==> src/rtl/wb_cmd_master.sv <==
// -----------------------------------------------------------------------------
// wb_cmd_master
//
// Converts a byte-wide command stream into single Wishbone classic cycles and
// returns a one-byte response for every frame.
//
//   write frame : 0x57 'W', ADDR, DATA  -> response 0x06 (ACK) or 0x15 (NAK)
//   read  frame : 0x52 'R', ADDR        -> response read data or 0x15 (NAK)
//   other byte  : no bus cycle          -> response 0x15 (NAK)
//
// A bus cycle that sees no ack is abandoned after TIMEOUT cycles of wb_cyc_o
// and answered with NAK. Only ADDR[ADDR_WIDTH-1:0] reaches the bus.
//
// Parameters
//   ADDR_WIDTH  Wishbone address width (1..8)
//   TIMEOUT     maximum cycles wb_cyc_o stays high without ack (2..255)
//
// Ports
//   wb_clk_in    in   clock, rising edge
//   wb_rst_in    in   synchronous reset, active-high
//   rx_data_in   in   [7:0] command stream byte
//   rx_valid_in  in   command byte valid
//   rx_ready_o   out  block accepts a command byte this cycle
//   tx_data_o    out  [7:0] response byte
//   tx_valid_o   out  response byte valid
//   tx_ready_in  in   downstream accepts the response byte
//   wb_adr_o     out  [ADDR_WIDTH-1:0] Wishbone address
//   wb_dat_o     out  [7:0] Wishbone write data
//   wb_we_o      out  write enable
//   wb_cyc_o     out  cycle
//   wb_stb_o     out  strobe
//   wb_ack_in    in   slave acknowledge
//   wb_dat_in    in   [7:0] Wishbone read data
// -----------------------------------------------------------------------------
module wb_cmd_master #(
  parameter int ADDR_WIDTH = 4,
  parameter int TIMEOUT    = 15
) (
  input  logic                  wb_clk_in,
  input  logic                  wb_rst_in,
  input  logic [7:0]            rx_data_in,
  input  logic                  rx_valid_in,
  output logic                  rx_ready_o,
  output logic [7:0]            tx_data_o,
  output logic                  tx_valid_o,
  input  logic                  tx_ready_in,
  output logic [ADDR_WIDTH-1:0] wb_adr_o,
  output logic [7:0]            wb_dat_o,
  output logic                  wb_we_o,
  output logic                  wb_cyc_o,
  output logic                  wb_stb_o,
  input  logic                  wb_ack_in,
  input  logic [7:0]            wb_dat_in
);

  localparam logic [7:0] CMD_WRITE = 8'h57;
  localparam logic [7:0] CMD_READ  = 8'h52;
  localparam logic [7:0] RSP_ACK   = 8'h06;
  localparam logic [7:0] RSP_NAK   = 8'h15;
  // Counter value at the edge that closes a TIMEOUT-cycle bus window.
  localparam logic [7:0] CNT_LAST  = 8'(TIMEOUT - 1);

  typedef enum logic [2:0] {
    ST_IDLE,
    ST_GET_ADDR,
    ST_GET_DATA,
    ST_WB_CYCLE,
    ST_RESPOND
  } state_t;

  state_t                r_state;
  logic                  r_write;
  logic [ADDR_WIDTH-1:0] r_adr;
  logic [7:0]            r_cnt;

  logic w_rx_fire;
  logic w_tx_fire;

  assign w_rx_fire = rx_valid_in & rx_ready_o;
  assign w_tx_fire = tx_valid_o & tx_ready_in;

  always_ff @(posedge wb_clk_in) begin
    if (wb_rst_in) begin
      r_state    <= ST_IDLE;
      r_write    <= 1'b0;
      r_adr      <= '0;
      r_cnt      <= 8'd0;
      rx_ready_o <= 1'b0;
      tx_valid_o <= 1'b0;
      tx_data_o  <= 8'h00;
      wb_cyc_o   <= 1'b0;
      wb_stb_o   <= 1'b0;
      wb_we_o    <= 1'b0;
      wb_adr_o   <= '0;
      wb_dat_o   <= 8'h00;
    end else begin
      case (r_state)
        ST_IDLE: begin
          // Also the first edge after reset release: open the rx stream.
          rx_ready_o <= 1'b1;
          if (w_rx_fire) begin
            if (rx_data_in == CMD_WRITE) begin
              r_write <= 1'b1;
              r_state <= ST_GET_ADDR;
            end else if (rx_data_in == CMD_READ) begin
              r_write <= 1'b0;
              r_state <= ST_GET_ADDR;
            end else begin
              // Unknown command: answer NAK without touching the bus.
              rx_ready_o <= 1'b0;
              tx_data_o  <= RSP_NAK;
              tx_valid_o <= 1'b1;
              r_state    <= ST_RESPOND;
            end
          end
        end

        ST_GET_ADDR: begin
          if (w_rx_fire) begin
            if (r_write) begin
              // Address is parked until the data byte so the bus address
              // only changes when the cycle actually starts.
              r_adr   <= rx_data_in[ADDR_WIDTH-1:0];
              r_state <= ST_GET_DATA;
            end else begin
              rx_ready_o <= 1'b0;
              wb_adr_o   <= rx_data_in[ADDR_WIDTH-1:0];
              wb_we_o    <= 1'b0;
              wb_cyc_o   <= 1'b1;
              wb_stb_o   <= 1'b1;
              r_cnt      <= 8'd0;
              r_state    <= ST_WB_CYCLE;
            end
          end
        end

        ST_GET_DATA: begin
          if (w_rx_fire) begin
            rx_ready_o <= 1'b0;
            wb_adr_o   <= r_adr;
            wb_dat_o   <= rx_data_in;
            wb_we_o    <= 1'b1;
            wb_cyc_o   <= 1'b1;
            wb_stb_o   <= 1'b1;
            r_cnt      <= 8'd0;
            r_state    <= ST_WB_CYCLE;
          end
        end

        ST_WB_CYCLE: begin
          // Ack is tested first so it wins on the terminal edge.
          if (wb_ack_in) begin
            wb_cyc_o   <= 1'b0;
            wb_stb_o   <= 1'b0;
            wb_we_o    <= 1'b0;
            tx_data_o  <= wb_we_o ? RSP_ACK : wb_dat_in;
            tx_valid_o <= 1'b1;
            r_state    <= ST_RESPOND;
          end else if (r_cnt == CNT_LAST) begin
            wb_cyc_o   <= 1'b0;
            wb_stb_o   <= 1'b0;
            wb_we_o    <= 1'b0;
            tx_data_o  <= RSP_NAK;
            tx_valid_o <= 1'b1;
            r_state    <= ST_RESPOND;
          end else begin
            r_cnt <= r_cnt + 8'd1;
          end
        end

        ST_RESPOND: begin
          if (w_tx_fire) begin
            tx_valid_o <= 1'b0;
            rx_ready_o <= 1'b1;
            r_state    <= ST_IDLE;
          end
        end

        default: begin
          r_state    <= ST_IDLE;
          rx_ready_o <= 1'b0;
          tx_valid_o <= 1'b0;
          wb_cyc_o   <= 1'b0;
          wb_stb_o   <= 1'b0;
          wb_we_o    <= 1'b0;
        end
      endcase
    end
  end

endmodule

==> config.mk <==
export PLATFORM = asap7
export DESIGN_NAME = wb_cmd_master
export DESIGN_NICKNAME = d
export VERILOG_FILES = /design/src/rtl/wb_cmd_master.sv
export SDC_FILE = /design/constraint.sdc
export NUM_CORES = 1
export LEC_CHECK = 0
export BUFFER_PORTS_ARGS = -buffer_cell BUFx2_ASAP7_75t_R
export CAP_MARGIN = 10
export CORE_ASPECT_RATIO = 0.9
export CORE_UTILIZATION = 50
export CORNER = TC
export CTS_CLUSTER_DIAMETER = 50
export DETAILED_ROUTE_END_ITERATION = 8
export HOLD_SLACK_MARGIN = 15.0
export PLACE_DENSITY_LB_ADDON = 0.1
export REMOVE_ABC_BUFFERS = 1
export SYNTH_ARGS = -nofsm -noshare
export SYNTH_HDL_FRONTEND = slang
export SYNTH_SLANG_ARGS = --single-unit
==> constraint.sdc <==
# times in ps, capacitances in fF
create_clock -name wb_clk_in -period 380 [get_ports wb_clk_in]
set_input_delay 57 -clock wb_clk_in [delete_from_list [all_inputs] [get_ports wb_clk_in]]
set_output_delay 57 -clock wb_clk_in [all_outputs]
set_load 5 [all_outputs]
==> results of run 1 <==
[where the power goes]
group	total, mW	internal, mW	switching [mW]
Clock	0.0652	0.0241	0.0411
Combinational	0.162	0.0677	0.0944
Sequential	0.166	0.152	0.0144
Total	0.394	0.244	0.150
[layout make-up]
class,count,area [sq um],area share (%)
clock inverters,1,0.0729,0.203
repair buffers,51,3.76,10.5
well taps,54,1.57,4.38
flip-flops and latches,40,11.7,32.5
multi-input cells,153,16.3,45.4
clock buffers,7,0.598,1.66
inverters,44,1.92,5.36
[worst register-to-register path, stage delays in order (launching register included)]
cell and delay (ps):
DFFHQNx1_ASAP7_75t_R 89, NOR2x1_ASAP7_75t_R 50, AND3x1_ASAP7_75t_R 35, AO221x2_ASAP7_75t_R 45, OR3x1_ASAP7_75t_R 56, AO32x1_ASAP7_75t_R 46
[synthesized netlist by cell type]
library cell / count
OR2x2_ASAP7_75t_R: 5
BUFx3_ASAP7_75t_R: 2
INVx1_ASAP7_75t_R: 44
NAND2x1_ASAP7_75t_R: 28
XNOR2x2_ASAP7_75t_R: 1
AND2x2_ASAP7_75t_R: 7
AND5x1_ASAP7_75t_R: 4
AND3x1_ASAP7_75t_R: 15
BUFx6f_ASAP7_75t_R: 2
AO31x2_ASAP7_75t_R: 3
AND4x1_ASAP7_75t_R: 3
OR2x4_ASAP7_75t_R: 1
NOR2x1_ASAP7_75t_R: 8
AO32x1_ASAP7_75t_R: 4
OA21x2_ASAP7_75t_R: 5
BUFx2_ASAP7_75t_R: 10
AOI221x1_ASAP7_75t_R: 3
OR5x1_ASAP7_75t_R: 1
AOI211x1_ASAP7_75t_R: 5
NOR3x1_ASAP7_75t_R: 1
AO21x1_ASAP7_75t_R: 12
OR3x1_ASAP7_75t_R: 11
OAI22x1_ASAP7_75t_R: 1
AOI21x1_ASAP7_75t_R: 5
OA211x2_ASAP7_75t_R: 20
AO221x2_ASAP7_75t_R: 1
OR4x1_ASAP7_75t_R: 5
OAI21x1_ASAP7_75t_R: 3
OA31x2_ASAP7_75t_R: 1
DFFHQNx1_ASAP7_75t_R: 40
[registers in the layout, indices dropped and copies added, names as in the netlist]
| register | count |
|---|---|
| r_adr | 4 |
| wb_we_o | 1 |
| tx_valid_o | 1 |
| wb_dat_o | 8 |
| wb_stb_o | 1 |
| r_state | 3 |
| r_cnt | 8 |
| tx_data_o | 8 |
| wb_adr_o | 4 |
| rx_ready_o | 1 |
| r_write | 1 |
[cells by family (layout without fill, tap and decap cells)]
logic type	after synthesis	in the layout
and+or+nand+nor	89	89
AOI/OAI and AO/OA	63	63
buffers and inverters	58	103
DFF	40	40
xor gates and xnor gates	1	1
[worst min-delay path by stage]
stage            startpoint      endpoint  depth (start not counted)
2_1_floorplan     wb_rst_in    r_state[2]                          1
3_3_place_gp       r_cnt[6]      r_cnt[6]                          1
3_5_place_dp    wb_adr_o[1]   wb_adr_o[1]                          1
4_1_cts        wb_dat_in[3]  tx_data_o[3]                          2
5_1_grt        wb_dat_in[3]  tx_data_o[3]                          2
6_report       wb_dat_in[3]  tx_data_o[3]                          2
[metrics by stage]
step | cell area (sq um) | setup slack (ps) | hold slack, ps | power [mW] | util, %
after floorplan | 29.9 | 69.2 | 51.7 | 0.299 | -
after global placement | 35.0 | 70.3 | 57.7 | 0.334 | 58.1
after detailed placement | 35.0 | 65.7 | 58.2 | 0.334 | 58.1
after CTS | 35.9 | 62.8 | 19.3 | 0.395 | 59.6
after global routing | 35.9 | 50.4 | 17.2 | 0.407 | 59.6
final | 35.9 | 61.6 | 20.4 | 0.394 | 59.6
[repair_timing]
item                                    4_1_cts  5_1_grt
hold buffers                                  3        0
endpoints found under the setup margin        0        0
endpoints found under the hold margin         3        0
[layer usage]
layer | vias to the layer above | global-route usage [%]
M6 | 0 | 0
M4 | 33 | 2.79
M3 | 127 | 13.2
M7 | - | 0
M2 | 1202 | 18.3
M5 | 0 | 3.09
M1 | 949 | -
==> results summary, run 1 <==
The run finished with clean final reports. By area the synthesized netlist is led by DFFHQNx1_ASAP7_75t_R 38%, NAND2x1_ASAP7_75t_R 7.9%, OA211x2_ASAP7_75t_R 7.5%, INVx1_ASAP7_75t_R 6.2%, AND3x1_ASAP7_75t_R 4.2%. For this design, the slowest cell found on the critical path is DFFHQNx1_ASAP7_75t_R. The share of the synthesized area in compound gates (AO/OA/AOI/OAI) is approximately 26%.

In this run the critical register-to-register path is launched from r_state[0]. The number of cells produced by synthesis came out at approximately 250. The mapped netlist covers 31.1 sq um.

The largest family of logic cells by synthesized area is simple AND/OR/NAND/NOR gates. The worst hold path belongs to the class in -> reg. The setup violation total in the final timing report came out at 0. The M3 wirelength from detailed routing came out at 248 microns. The amount of wire on M4 after detailed routing is 55 microns. The ratio of final minimum period to clock period is between 80% and 90%.

The critical path depth is 5. The wire length of the first global-routing pass is 963 microns. The maximum clock frequency is 3.14 GHz.

The routed via count is 2311. The number of global-route vias before repair came out at 2159. The most critical setup path has its startpoint at r_state[0]. The post-synthesis cell type count is 30. Including well taps, the total number of placed cells is ~340. The library cell used most frequently in the layout, excluding fill and tap cells, is BUFx2_ASAP7_75t_R.

The maximum clock skew at final layout came out at 4.92 ps. The post-CTS clock slew at the launch and capture registers of the worst setup and hold paths is 38 ps. The final-layout fill cell count is roughly 350.

The number of max-slew violations in the final report came out at 0. The DRC violations left came out at 0. In this run, the number of DRC markers left after iteration 0 of detailed routing was a little under 90. The relative area change from synthesis to final layout came out at 15.5%.

The post-route netlist has between 30% and 40% of its cells at a drive strength greater than 1. The layout net count is 316. The chip width came out at 10.3 microns.

The XOR/XNOR share of the synthesized area came out at less than 1%. The signal on the critical path passes through NOR2x1, AND3x1, AO221x2, OR3x1, AO32x1. After Yosys synthesis, full adders, half adders and majority gates account for 0% of the synthesized area. The data arrival at the endpoint of the critical path is between 300 and 400 ps.

The master cell of the clock root buffer is BUFx2_ASAP7_75t_R. Setup repair after global routing left no endpoint under its margin. Global routing finished with a remaining overflow of 0.

The clock latency at the later pin of the worst-skew pair is 53 ps. After detailed routing, no signal wire sits above M5. In this run the worst path has a maximum fanout of 10.

The post-DP HPWL is 438 microns. The critical path is of the reg -> reg type. The floorplan step defined a die boundary enclosing 97.8 sq um. The vertical die dimension is 9.48 microns. The cell depth of the worst flop-to-flop path came out at 5. In this run the static leakage power is 31.9 nW.

The number of gates given a new drive strength after cts is 0. After the flow finishes, the layout carries non-filler instances totaling 350. For this run, the detailed router's first-pass iteration total came to 4. The time the worst path needs with I/O delays and setup came out at 318 ps. The maximum resistive drop on vdd is 2.57 mV. The total area inside the core boundary comes to 60.2 sq um.

Among cell families on the critical path, the largest total delay comes from simple AND/OR/NAND/NOR gates. Post-CTS timing repair inserted 0 buffers for setup. The reported max-cap violation count came out at 0. The number of levels the H-tree was split into is 2. The flop-to-flop setup slack came out at 62 ps.

Following the worst setup path forward leads to its endpoint at tx_data_o[3]. The count of buffers from port buffering came out at 45. Headroom to the max-slew limit came out at 74.7%. The kind of launch point of the worst setup path is a register. The count of buffering cells on the critical path with inverters included came out at 0.

For this configuration, the core starts out at a cell density of between 50% and 60%. The top cell type by area accounts for around 38% of the synthesized area. Of all cell types, the one taking the most synthesized area is DFFHQNx1_ASAP7_75t_R.

The worst setup path is captured at a register. The wire length on M2 is 248 microns. The measured slew at the worst slew-check pin is approximately 80 ps. The total wire length came out at a little under 600 microns. The hold violation count in the final report came out at 0. Synthesis inferred 40 register bits.

The count of nets left with antenna violations once routing finished came out at 0. The endpoint identified for the worst register-to-register timing path is tx_data_o[3]. The total number of clock tree sinks is 40.

In the routed layout, each cell is associated on average with a via count of 6.60. The library cells used most frequently in the layout, excluding fill and tap cells, are 53 x BUFx2_ASAP7_75t_R, 44 x INVx1_ASAP7_75t_R, 40 x DFFHQNx1_ASAP7_75t_R, 28 x NAND2x1_ASAP7_75t_R, 20 x OA211x2_ASAP7_75t_R. The share of synthesized area occupied by flip-flops and latches came out at a little under two fifths. The number of clock buffers added by TritonCTS is 5.

The average instance area after synthesis is 0.124 sq um. Across every metal layer, demand over resource in global routing totals 7.61%. The number of warnings reported in the yosys synthesis log came out at 1. For this design the top-level I/O count stands at 46. The number of buffers on the longest clock path came out at 2. For this run, the slowest stage of the critical path takes 89 ps. The count of inserted antenna diode cells came out at 0.

In this run the power density over the cells is 11000 mW/mm^2. The critical path data required time came out at 434 ps. At the end of routability-driven placement, the weighted congestion stood at 0.540.

Of the total synthesized cell area, the portion taken by AND, OR, NAND and NOR gates is 26.2%. The pin count of the biggest net entering global routing is 23. The aggregate negative setup slack is 0 ps. The CTS tree is built. Dividing the detail-routed wire length by the instance count gives roughly 1.6 microns. The row count is 27.
Power figures use the tool's default switching activity.
==> inputs of run 2 (changes only) <==
Settings changed: ABC_AREA set to 1.
Clock period 380 ps to 295 ps, I/O delays scaled along.
==> run 2 against run 1 <==
Net effect:
- register-to-register slack worse by 40 ps
- global-route usage shrank 0.31 points
- sequential share of layout area shrank 4.4 points
- clock skew increased by 0.52 ps
- die area is 12% higher
- critical path depth grew 4
- critical path type unchanged
==> results summary, run 2 <==
The flow ran to the end, and the final reports show no timing, DRC or antenna violations. The row count is 29. The die is 10.9 microns wide. The register bit count reported by yosys came out at 40.

Setup repair after global routing left no endpoint under its margin. The wire length of the first global-routing pass came out at 1030 microns. Summing over every cut layer, the via total after detailed routing is 2467. The headroom to the max-slew limit came out at 56.9%. The total area inside the core boundary comes to 69.3 sq um. The leading area contributor after synthesis is DFFHQNx1_ASAP7_75t_R. The count of inserted antenna diode cells is 0. The first-pass detailed-route iteration total came out at 3. For this design the ratio of total power to cell area is 13500 mW/mm^2. The wire length on M2 is 281 microns. The final-layout fill cell count came out at 387. The mean number of vias per cell is 5.96. The total power draw is 0.559 mW. The hold violation count in the final report is 0. The library cell with the highest instance count after synthesis is INVx1_ASAP7_75t_R.

The tightest min-delay check is of the in -> reg type. The count of buffers from port buffering is 45. The highest metal layer used by the detailed router is M5. The share of synthesized area occupied by flip-flops and latches is 32.7%.

The weighted congestion at the end of routability-driven global placement is 0.514. In the synthesized netlist the dominant register cell turns out to be DFFHQNx1_ASAP7_75t_R. The async set-or-reset flop fraction in the synthesized netlist came out at 0%.

The area enclosed by the die boundary is approximately 110 sq um. Cells with a size suffix above 1 make up 36.2% of the layout. CTS placed an instance of BUFx2_ASAP7_75t_R at the clock tree root. Adding up every negative setup slack in the final design gives 0 ps. The relative area change from synthesis to final layout is 16.4%. The worst-case IR drop observed on VDD is 3.56 mV.

The number of global-route vias before repair was 2231. Setup violations remaining at the end of the flow were counted as 0. The vertical die dimension came out at around 10 microns. By count the netlist is led by 49 x INVx1_ASAP7_75t_R, 40 x DFFHQNx1_ASAP7_75t_R, 40 x NAND2x1_ASAP7_75t_R. The detail route stage leaves a number of antenna-violating nets equal to 0. The number of warnings reported in the yosys synthesis log came out at 1. Summed over all layers, the routed wires come to 613 microns. The total global-route track usage is 7.31%. In this run, the number of DRC markers left after iteration 0 of detailed routing was 41.

The number of max-slew violations in the final report is 0. Ranked by total cell area, the synthesized netlist is headed by DFFHQNx1_ASAP7_75t_R 33%, AOI21x1_ASAP7_75t_R 10%, NAND2x1_ASAP7_75t_R 9.8%, OA21x2_ASAP7_75t_R 8.9%, NOR2x1_ASAP7_75t_R 6.9%. The number of top-level design ports is 46. The maximum clock skew at final layout is approximately 5.4 ps.

The worst setup path is captured at a register. The average instance area after synthesis came out at 0.120 sq um. The worst setup path is of the reg -> reg kind. The reported max-cap violation count came out at 0. The post-synthesis cell type count is 30.

The number of levels the H-tree was split into came out at 2. Data arrives at the worst endpoint at 315 ps. The clock passes through at most 2 buffers. The ratio of final minimum period to clock period is 92.7%. For the pin with the worst max-slew slack, the measured transition is 138 ps. The layout net count is 376.

The cell count after synthesis came out at 298. The post-DP HPWL came out at around 500 microns. In the final layout, the registers with the most flip-flops are r_cnt (8), tx_data_o (8), wb_dat_o (8). The number of buffers added for setup after CTS came out at 0.

TritonCTS built the clock tree. The critical path data required time came out at 337 ps. The maximum clock frequency is 3.66 GHz.

The amount of wire on M4 after detailed routing came out at 46 microns. The M3 wirelength from detailed routing came out at roughly 270 microns. The analysis attributes to cell leakage a power of 38.0 nW. The pin count of the biggest net entering global routing came out at 23. TritonCTS created 5 clock buffers.

Leaving out fill and tap cells, the most frequent cell in the layout is BUFx2_ASAP7_75t_R. The total congestion overflow after global routing is 0. After detailed routing, the average wire length per cell comes to 1.48 microns. For the finished layout, the period the worst path requires is 274 ps. The biggest fanout along the worst timing path is 3.

In the layout the commonest cells are 54 x BUFx2_ASAP7_75t_R, 49 x INVx1_ASAP7_75t_R, 40 x NAND2x1_ASAP7_75t_R, 40 x DFFHQNx1_ASAP7_75t_R, 32 x AOI21x1_ASAP7_75t_R. The worst setup path is launched from a register. The top-area cell type share of the netlist area is between 30% and 40%. Clock tree synthesis found a total of 40 sinks. The cell area that synthesis handed to floorplanning was 35.6 sq um.

The clock latency at the later pin of the worst-skew pair came out at 54 ps. The starting density of the core is 51.4%. The DRC violations left came out at 0. The post-CTS clock slew at the launch and capture registers of the worst setup and hold paths came out at 38 ps.
run 2: cell types whose count changed after synthesis, moves of 5 or more:
cell	delta
INVx2_ASAP7_75t_R	+6
AND3x1_ASAP7_75t_R	-13
NAND2x2_ASAP7_75t_R	+5
AOI21x1_ASAP7_75t_R	+27
OAI21x1_ASAP7_75t_R	+15
INVx1_ASAP7_75t_R	+5
OR3x1_ASAP7_75t_R	-10
NAND2x1_ASAP7_75t_R	+12
BUFx2_ASAP7_75t_R	-6
OA21x2_ASAP7_75t_R	+26
OR4x1_ASAP7_75t_R	-5
NOR2x1_ASAP7_75t_R	+20
OA211x2_ASAP7_75t_R	-19
run 2: power by group:
| part | total [mW] | switching, mW | internal [mW] | leakage (nW) |
|---|---|---|---|---|
| registers | 0.207 | 0.0138 | 0.193 | 8.80 |
| logic | 0.267 | 0.176 | 0.0911 | 28.5 |
| clock network | 0.0845 | 0.0536 | 0.0310 | 0.691 |
| total | 0.559 | 0.244 | 0.315 | 38.0 |
run 2: worst max-delay path: stages (launching register included):
cell and delay (ps):
DFFHQNx1_ASAP7_75t_R 70, INVx1_ASAP7_75t_R 21, NAND2x1_ASAP7_75t_R 21, NOR2x1_ASAP7_75t_R 20
NAND2x1_ASAP7_75t_R 30, AOI21x1_ASAP7_75t_R 20, INVx1_ASAP7_75t_R 19, NOR2x1_ASAP7_75t_R 21
AND2x2_ASAP7_75t_R 26, NOR2x1_ASAP7_75t_R 10
run 2: what timing repair did:
action | CTS | global route
hold endpoints to repair | 4 | 0
gates resized for setup | 0 | 0
hold buffers | 4 | 0
run 2: path summary, 6_finish.rpt:
path / from / to / slack [ps] / cells past startpoint
setup / recovery: r_cnt[1] / r_state[1] / 21 / 9
hold / removal: wb_dat_in[2] / tx_data_o[2] / 18 / 4
setup reg to reg: r_cnt[1] / r_state[1] / 21 / 9
hold reg to reg: tx_data_o[4] / tx_data_o[4] / 51 / 1
run 2: area by class of cell:
class | instances | area (sq um) | share of cell area, %
tap | 58 | 1.69 | 4.08
multi-input combinational | 192 | 20.3 | 49.0
inverter | 57 | 2.68 | 6.47
timing repair buffer | 59 | 4.45 | 10.7
clock buffer | 7 | 0.598 | 1.44
clock inverter | 1 | 0.0729 | 0.176
sequential | 40 | 11.7 | 28.1
run 2: cells by family after synthesis:
group                  share of synthesized area (%)
AO/OA/AOI/OAI                                   28.9
XOR/XNOR                                       0.450
buffers and inverters                           10.2
flip-flops                                      32.7
AND/OR/NAND/NOR                                 27.7
run 2: metrics by stage:
stage	instances	setup WS, ps	cell area (sq um)	hold slack, ps	util, %
after detailed placement	402	24.4	40.5	53.1	58.4
after CTS	414	20.4	41.5	16.1	59.8
after global routing	414	8.72	41.5	17.2	59.8
after floorplan	289	17.6	34.7	39.0	-
after global placement	402	27.5	40.5	52.7	58.4
final	414	21.4	41.5	18.3	59.8
run 2: layer usage:
metal  global-route usage [%]  vias to the layer above
M7                          0                        -
M3                       12.5                      106
M4                       2.50                       23
M2                       18.5                     1289
M6                          0                        0
M1                          -                     1049
M5                       2.23                        0
==> inputs of run 3 (changes only) <==
Settings changed: PLACE_DENSITY set to 0.73, PLACE_DENSITY_LB_ADDON 0.1 to not set.
==> run 3 against run 2 <==
Net effect:
- flip-flop and latch count is the same
- clock power shrank 3.7%
- critical path depth shrank 2
- sequential power grew 2%
- clock-buffer cell count is the same
- global-route usage is essentially flat
- setup slack lost 6.7 ps
- utilization shrank 0.36 points
- die area is the same
- cell area shrank 0.60%
- non-clock buffer count shrank 2
==> results summary, run 3 (same netlist as run 2, synthesis figures left out) <==
The flow ran to the end, and the final reports show no timing, DRC or antenna violations. The clock latency at the later pin of the worst-skew pair is 54 ps. Routability-driven placement finished with a final weighted congestion of 0.528.

46 I/O pins were placed. After clock tree synthesis, the flow added hold-fix buffers numbering 4. The part of the power in registers is 37.9%. The placeable core region is about 69 sq um. The first-pass detailed-route iteration total came out at 4.

The number of levels the H-tree was split into is 2. STA classifies the critical path endpoint as a register. The pin count of the biggest net entering global routing came out at 23.

The maximum clock skew at final layout came out at slightly below 5 ps. The routed design uses 273 microns of M3 wire. Leaving out fill and tap cells, the most frequent cell in the layout is BUFx2_ASAP7_75t_R.

The biggest fanout along the worst timing path is 8. The utilization of the core after routing is 59.5%. The wire length on M2 came out at 270 microns. The kind of launch point of the worst setup path is a register. The layout net count came out at 374. Setup total negative slack on the finished layout was measured at 0 ps. After global routing, the most crowded layer is M2.

The routed via count is 2471. The total power per unit cell area came out at 13500 mW/mm^2. The post-CTS clock slew at the launch and capture registers of the worst setup and hold paths is 35 ps. Setup repair after global routing left no endpoint under its margin. In this run the worst hold path is classified as in -> reg. The starting density of the core is 51.4%. The maximum resistive drop on vdd is 4.47 mV. The measured slew at the worst slew-check pin is 141 ps. The worst path uses ~95% of the clock period.

The count of inserted antenna diode cells came out at 0. The area enclosed by the die boundary came out at ~110 sq um. The number of max-slew violations in the final report is 0. The number of violations reported at the end of detailed-routing iteration 0 came out at 35. The combinational share of power is 47.4%. The placed instances occupy a cell area of 40.3 sq um.

The switching portion of total power came out at 43.6%. Clock tree synthesis inserted a total of 5 buffers. In this run, post-CTS repair resized a total of 0 instances.

The fraction of final layout cells with drive strength greater than 1 came out at 35.7%. The global-route M2 utilization came out at between 10% and 20%. The net switching power figure is between 0.2 and 0.25 mW.

The final standard cell area without fillers is between 40 and 50 sq um. The relative area change from synthesis to final layout came out at 15.7%. The internal power contribution is 0.314 mW. TritonCTS built the clock tree. The M4 track demand over resource came out at 1.99%. The total global-route track usage came out at 7.31%.

In the layout the commonest cells are 54 x BUFx2_ASAP7_75t_R, 49 x INVx1_ASAP7_75t_R, 40 x NAND2x1_ASAP7_75t_R, 40 x DFFHQNx1_ASAP7_75t_R, 32 x AOI21x1_ASAP7_75t_R. The reported leakage power is 37.5 nW. In this run the remaining antenna-violating nets after routing total 0. The hold violation count in the final report came out at 0. Across the run, the number of max-cap violations was 0.

The data arrival at the endpoint of the critical path came out at 320 ps. The total congestion overflow after global routing came out at 0. The type of the worst setup path is reg -> reg. After legalization and detailed placement, the total HPWL measured 501 microns.

Global routing used 13.8% of the available M3 tracks. The setup violation total in the final timing report is 0. The DRC violations left came out at 0. The number of global-route vias before repair came out at 2415. The mean number of vias per cell came out at between 6 and 7. The count of buffers from port buffering came out at 45. The vertical die dimension came out at 10.0 microns. The floorplan has 29 rows. The chip width is 10.9 microns. For the worst setup path, the data required time is about 330 ps.

In this run the deepest clock path goes through 2 buffers. The total wire length came out at between 600 and 700 microns. The headroom to the max-slew limit came out at 56.0%.

The worst setup timing slack at the placement stage came out at 20.8 ps. Counting I/O delays and the setup requirement, the final critical path takes 280 ps. The amount of wire on M4 after detailed routing is roughly 33 microns.

The average wire length per cell after detail routing came out at 1.48 microns. In this run the clock root is driven by a BUFx2_ASAP7_75t_R. The worst path setup slack after routing came out at 14.8 ps. The wire length of the first global-routing pass came out at ~1000 microns.

The maximum clock frequency is 3.57 GHz. In the final layout, the registers with the most flip-flops are r_cnt (8), tx_data_o (8), wb_dat_o (8). The clock network power share came out at 14.6%. Post-CTS timing repair inserted 0 buffers for setup. The total number of clock tree sinks came out at 40.
==> run 3: cell count changes in the layout (fill, tap and decap cells not counted), sizes merged <==
cell / previous run / this run
BUF: 66 / 64
INV: 58 / 57
==> run 3: stage by stage <==
step | instances | hold slack [ps] | power (mW)
after floorplan | 289 | 39.0 | 0.430
after global placement | 400 | 53.0 | 0.482
after detailed placement | 400 | 53.3 | 0.483
after CTS | 411 | 19.4 | 0.558
after global routing | 411 | 18.4 | 0.575
final | 411 | 19.9 | 0.556
==> run 3: power by group through the flow <==
stage	registers, mW	logic, mW	clock network, mW
floorplan	0.221	0.210	0
global placement	0.218	0.264	0
detailed placement	0.219	0.265	0
global route	0.212	0.277	0.0856
finish	0.211	0.264	0.0814
CTS	0.211	0.266	0.0812
==> run 3: routing by layer <==
| metal | vias up | share of wire, % |
|---|---|---|
| M6 | 0 | 0 |
| M2 | 1287 | 44 |
| M5 | 0 | 5.2 |
| M4 | 33 | 5.4 |
| M1 | 1044 | - |
| M3 | 107 | 45 |
| M7 | - | 0 |
==> run 3: worst paths after layout <==
kind                              startpoint      endpoint  slack, ps  cells after the start
worst max register to register    r_state[2]      r_cnt[5]         15                      7
worst max-delay path              r_state[2]      r_cnt[5]         15                      7
worst min-delay path            wb_dat_in[2]  tx_data_o[2]         20                      4
worst min register to register  tx_data_o[4]  tx_data_o[4]         52                      1
==> run 3: area by class of cell <==
cell class / instances / area [sq um]
clock buffers: 7 / 0.598
fillers: 414 / 28.1
inverters: 57 / 2.68
multi-input cells: 192 / 20.3
flip-flops and latches: 40 / 11.7
well taps: 58 / 1.69
repair buffers: 57 / 4.27
==> run 3: critical path: stages, from the launching register on <==
cell and delay, ps:
DFFHQNx1_ASAP7_75t_R 87, NAND3x1_ASAP7_75t_R 50, OAI21x1_ASAP7_75t_R 28, INVx1_ASAP7_75t_R 17, NOR2x1_ASAP7_75t_R 21, NOR2x2_ASAP7_75t_R 30, NAND2x1_ASAP7_75t_R 17, AOI21x1_ASAP7_75t_R 13
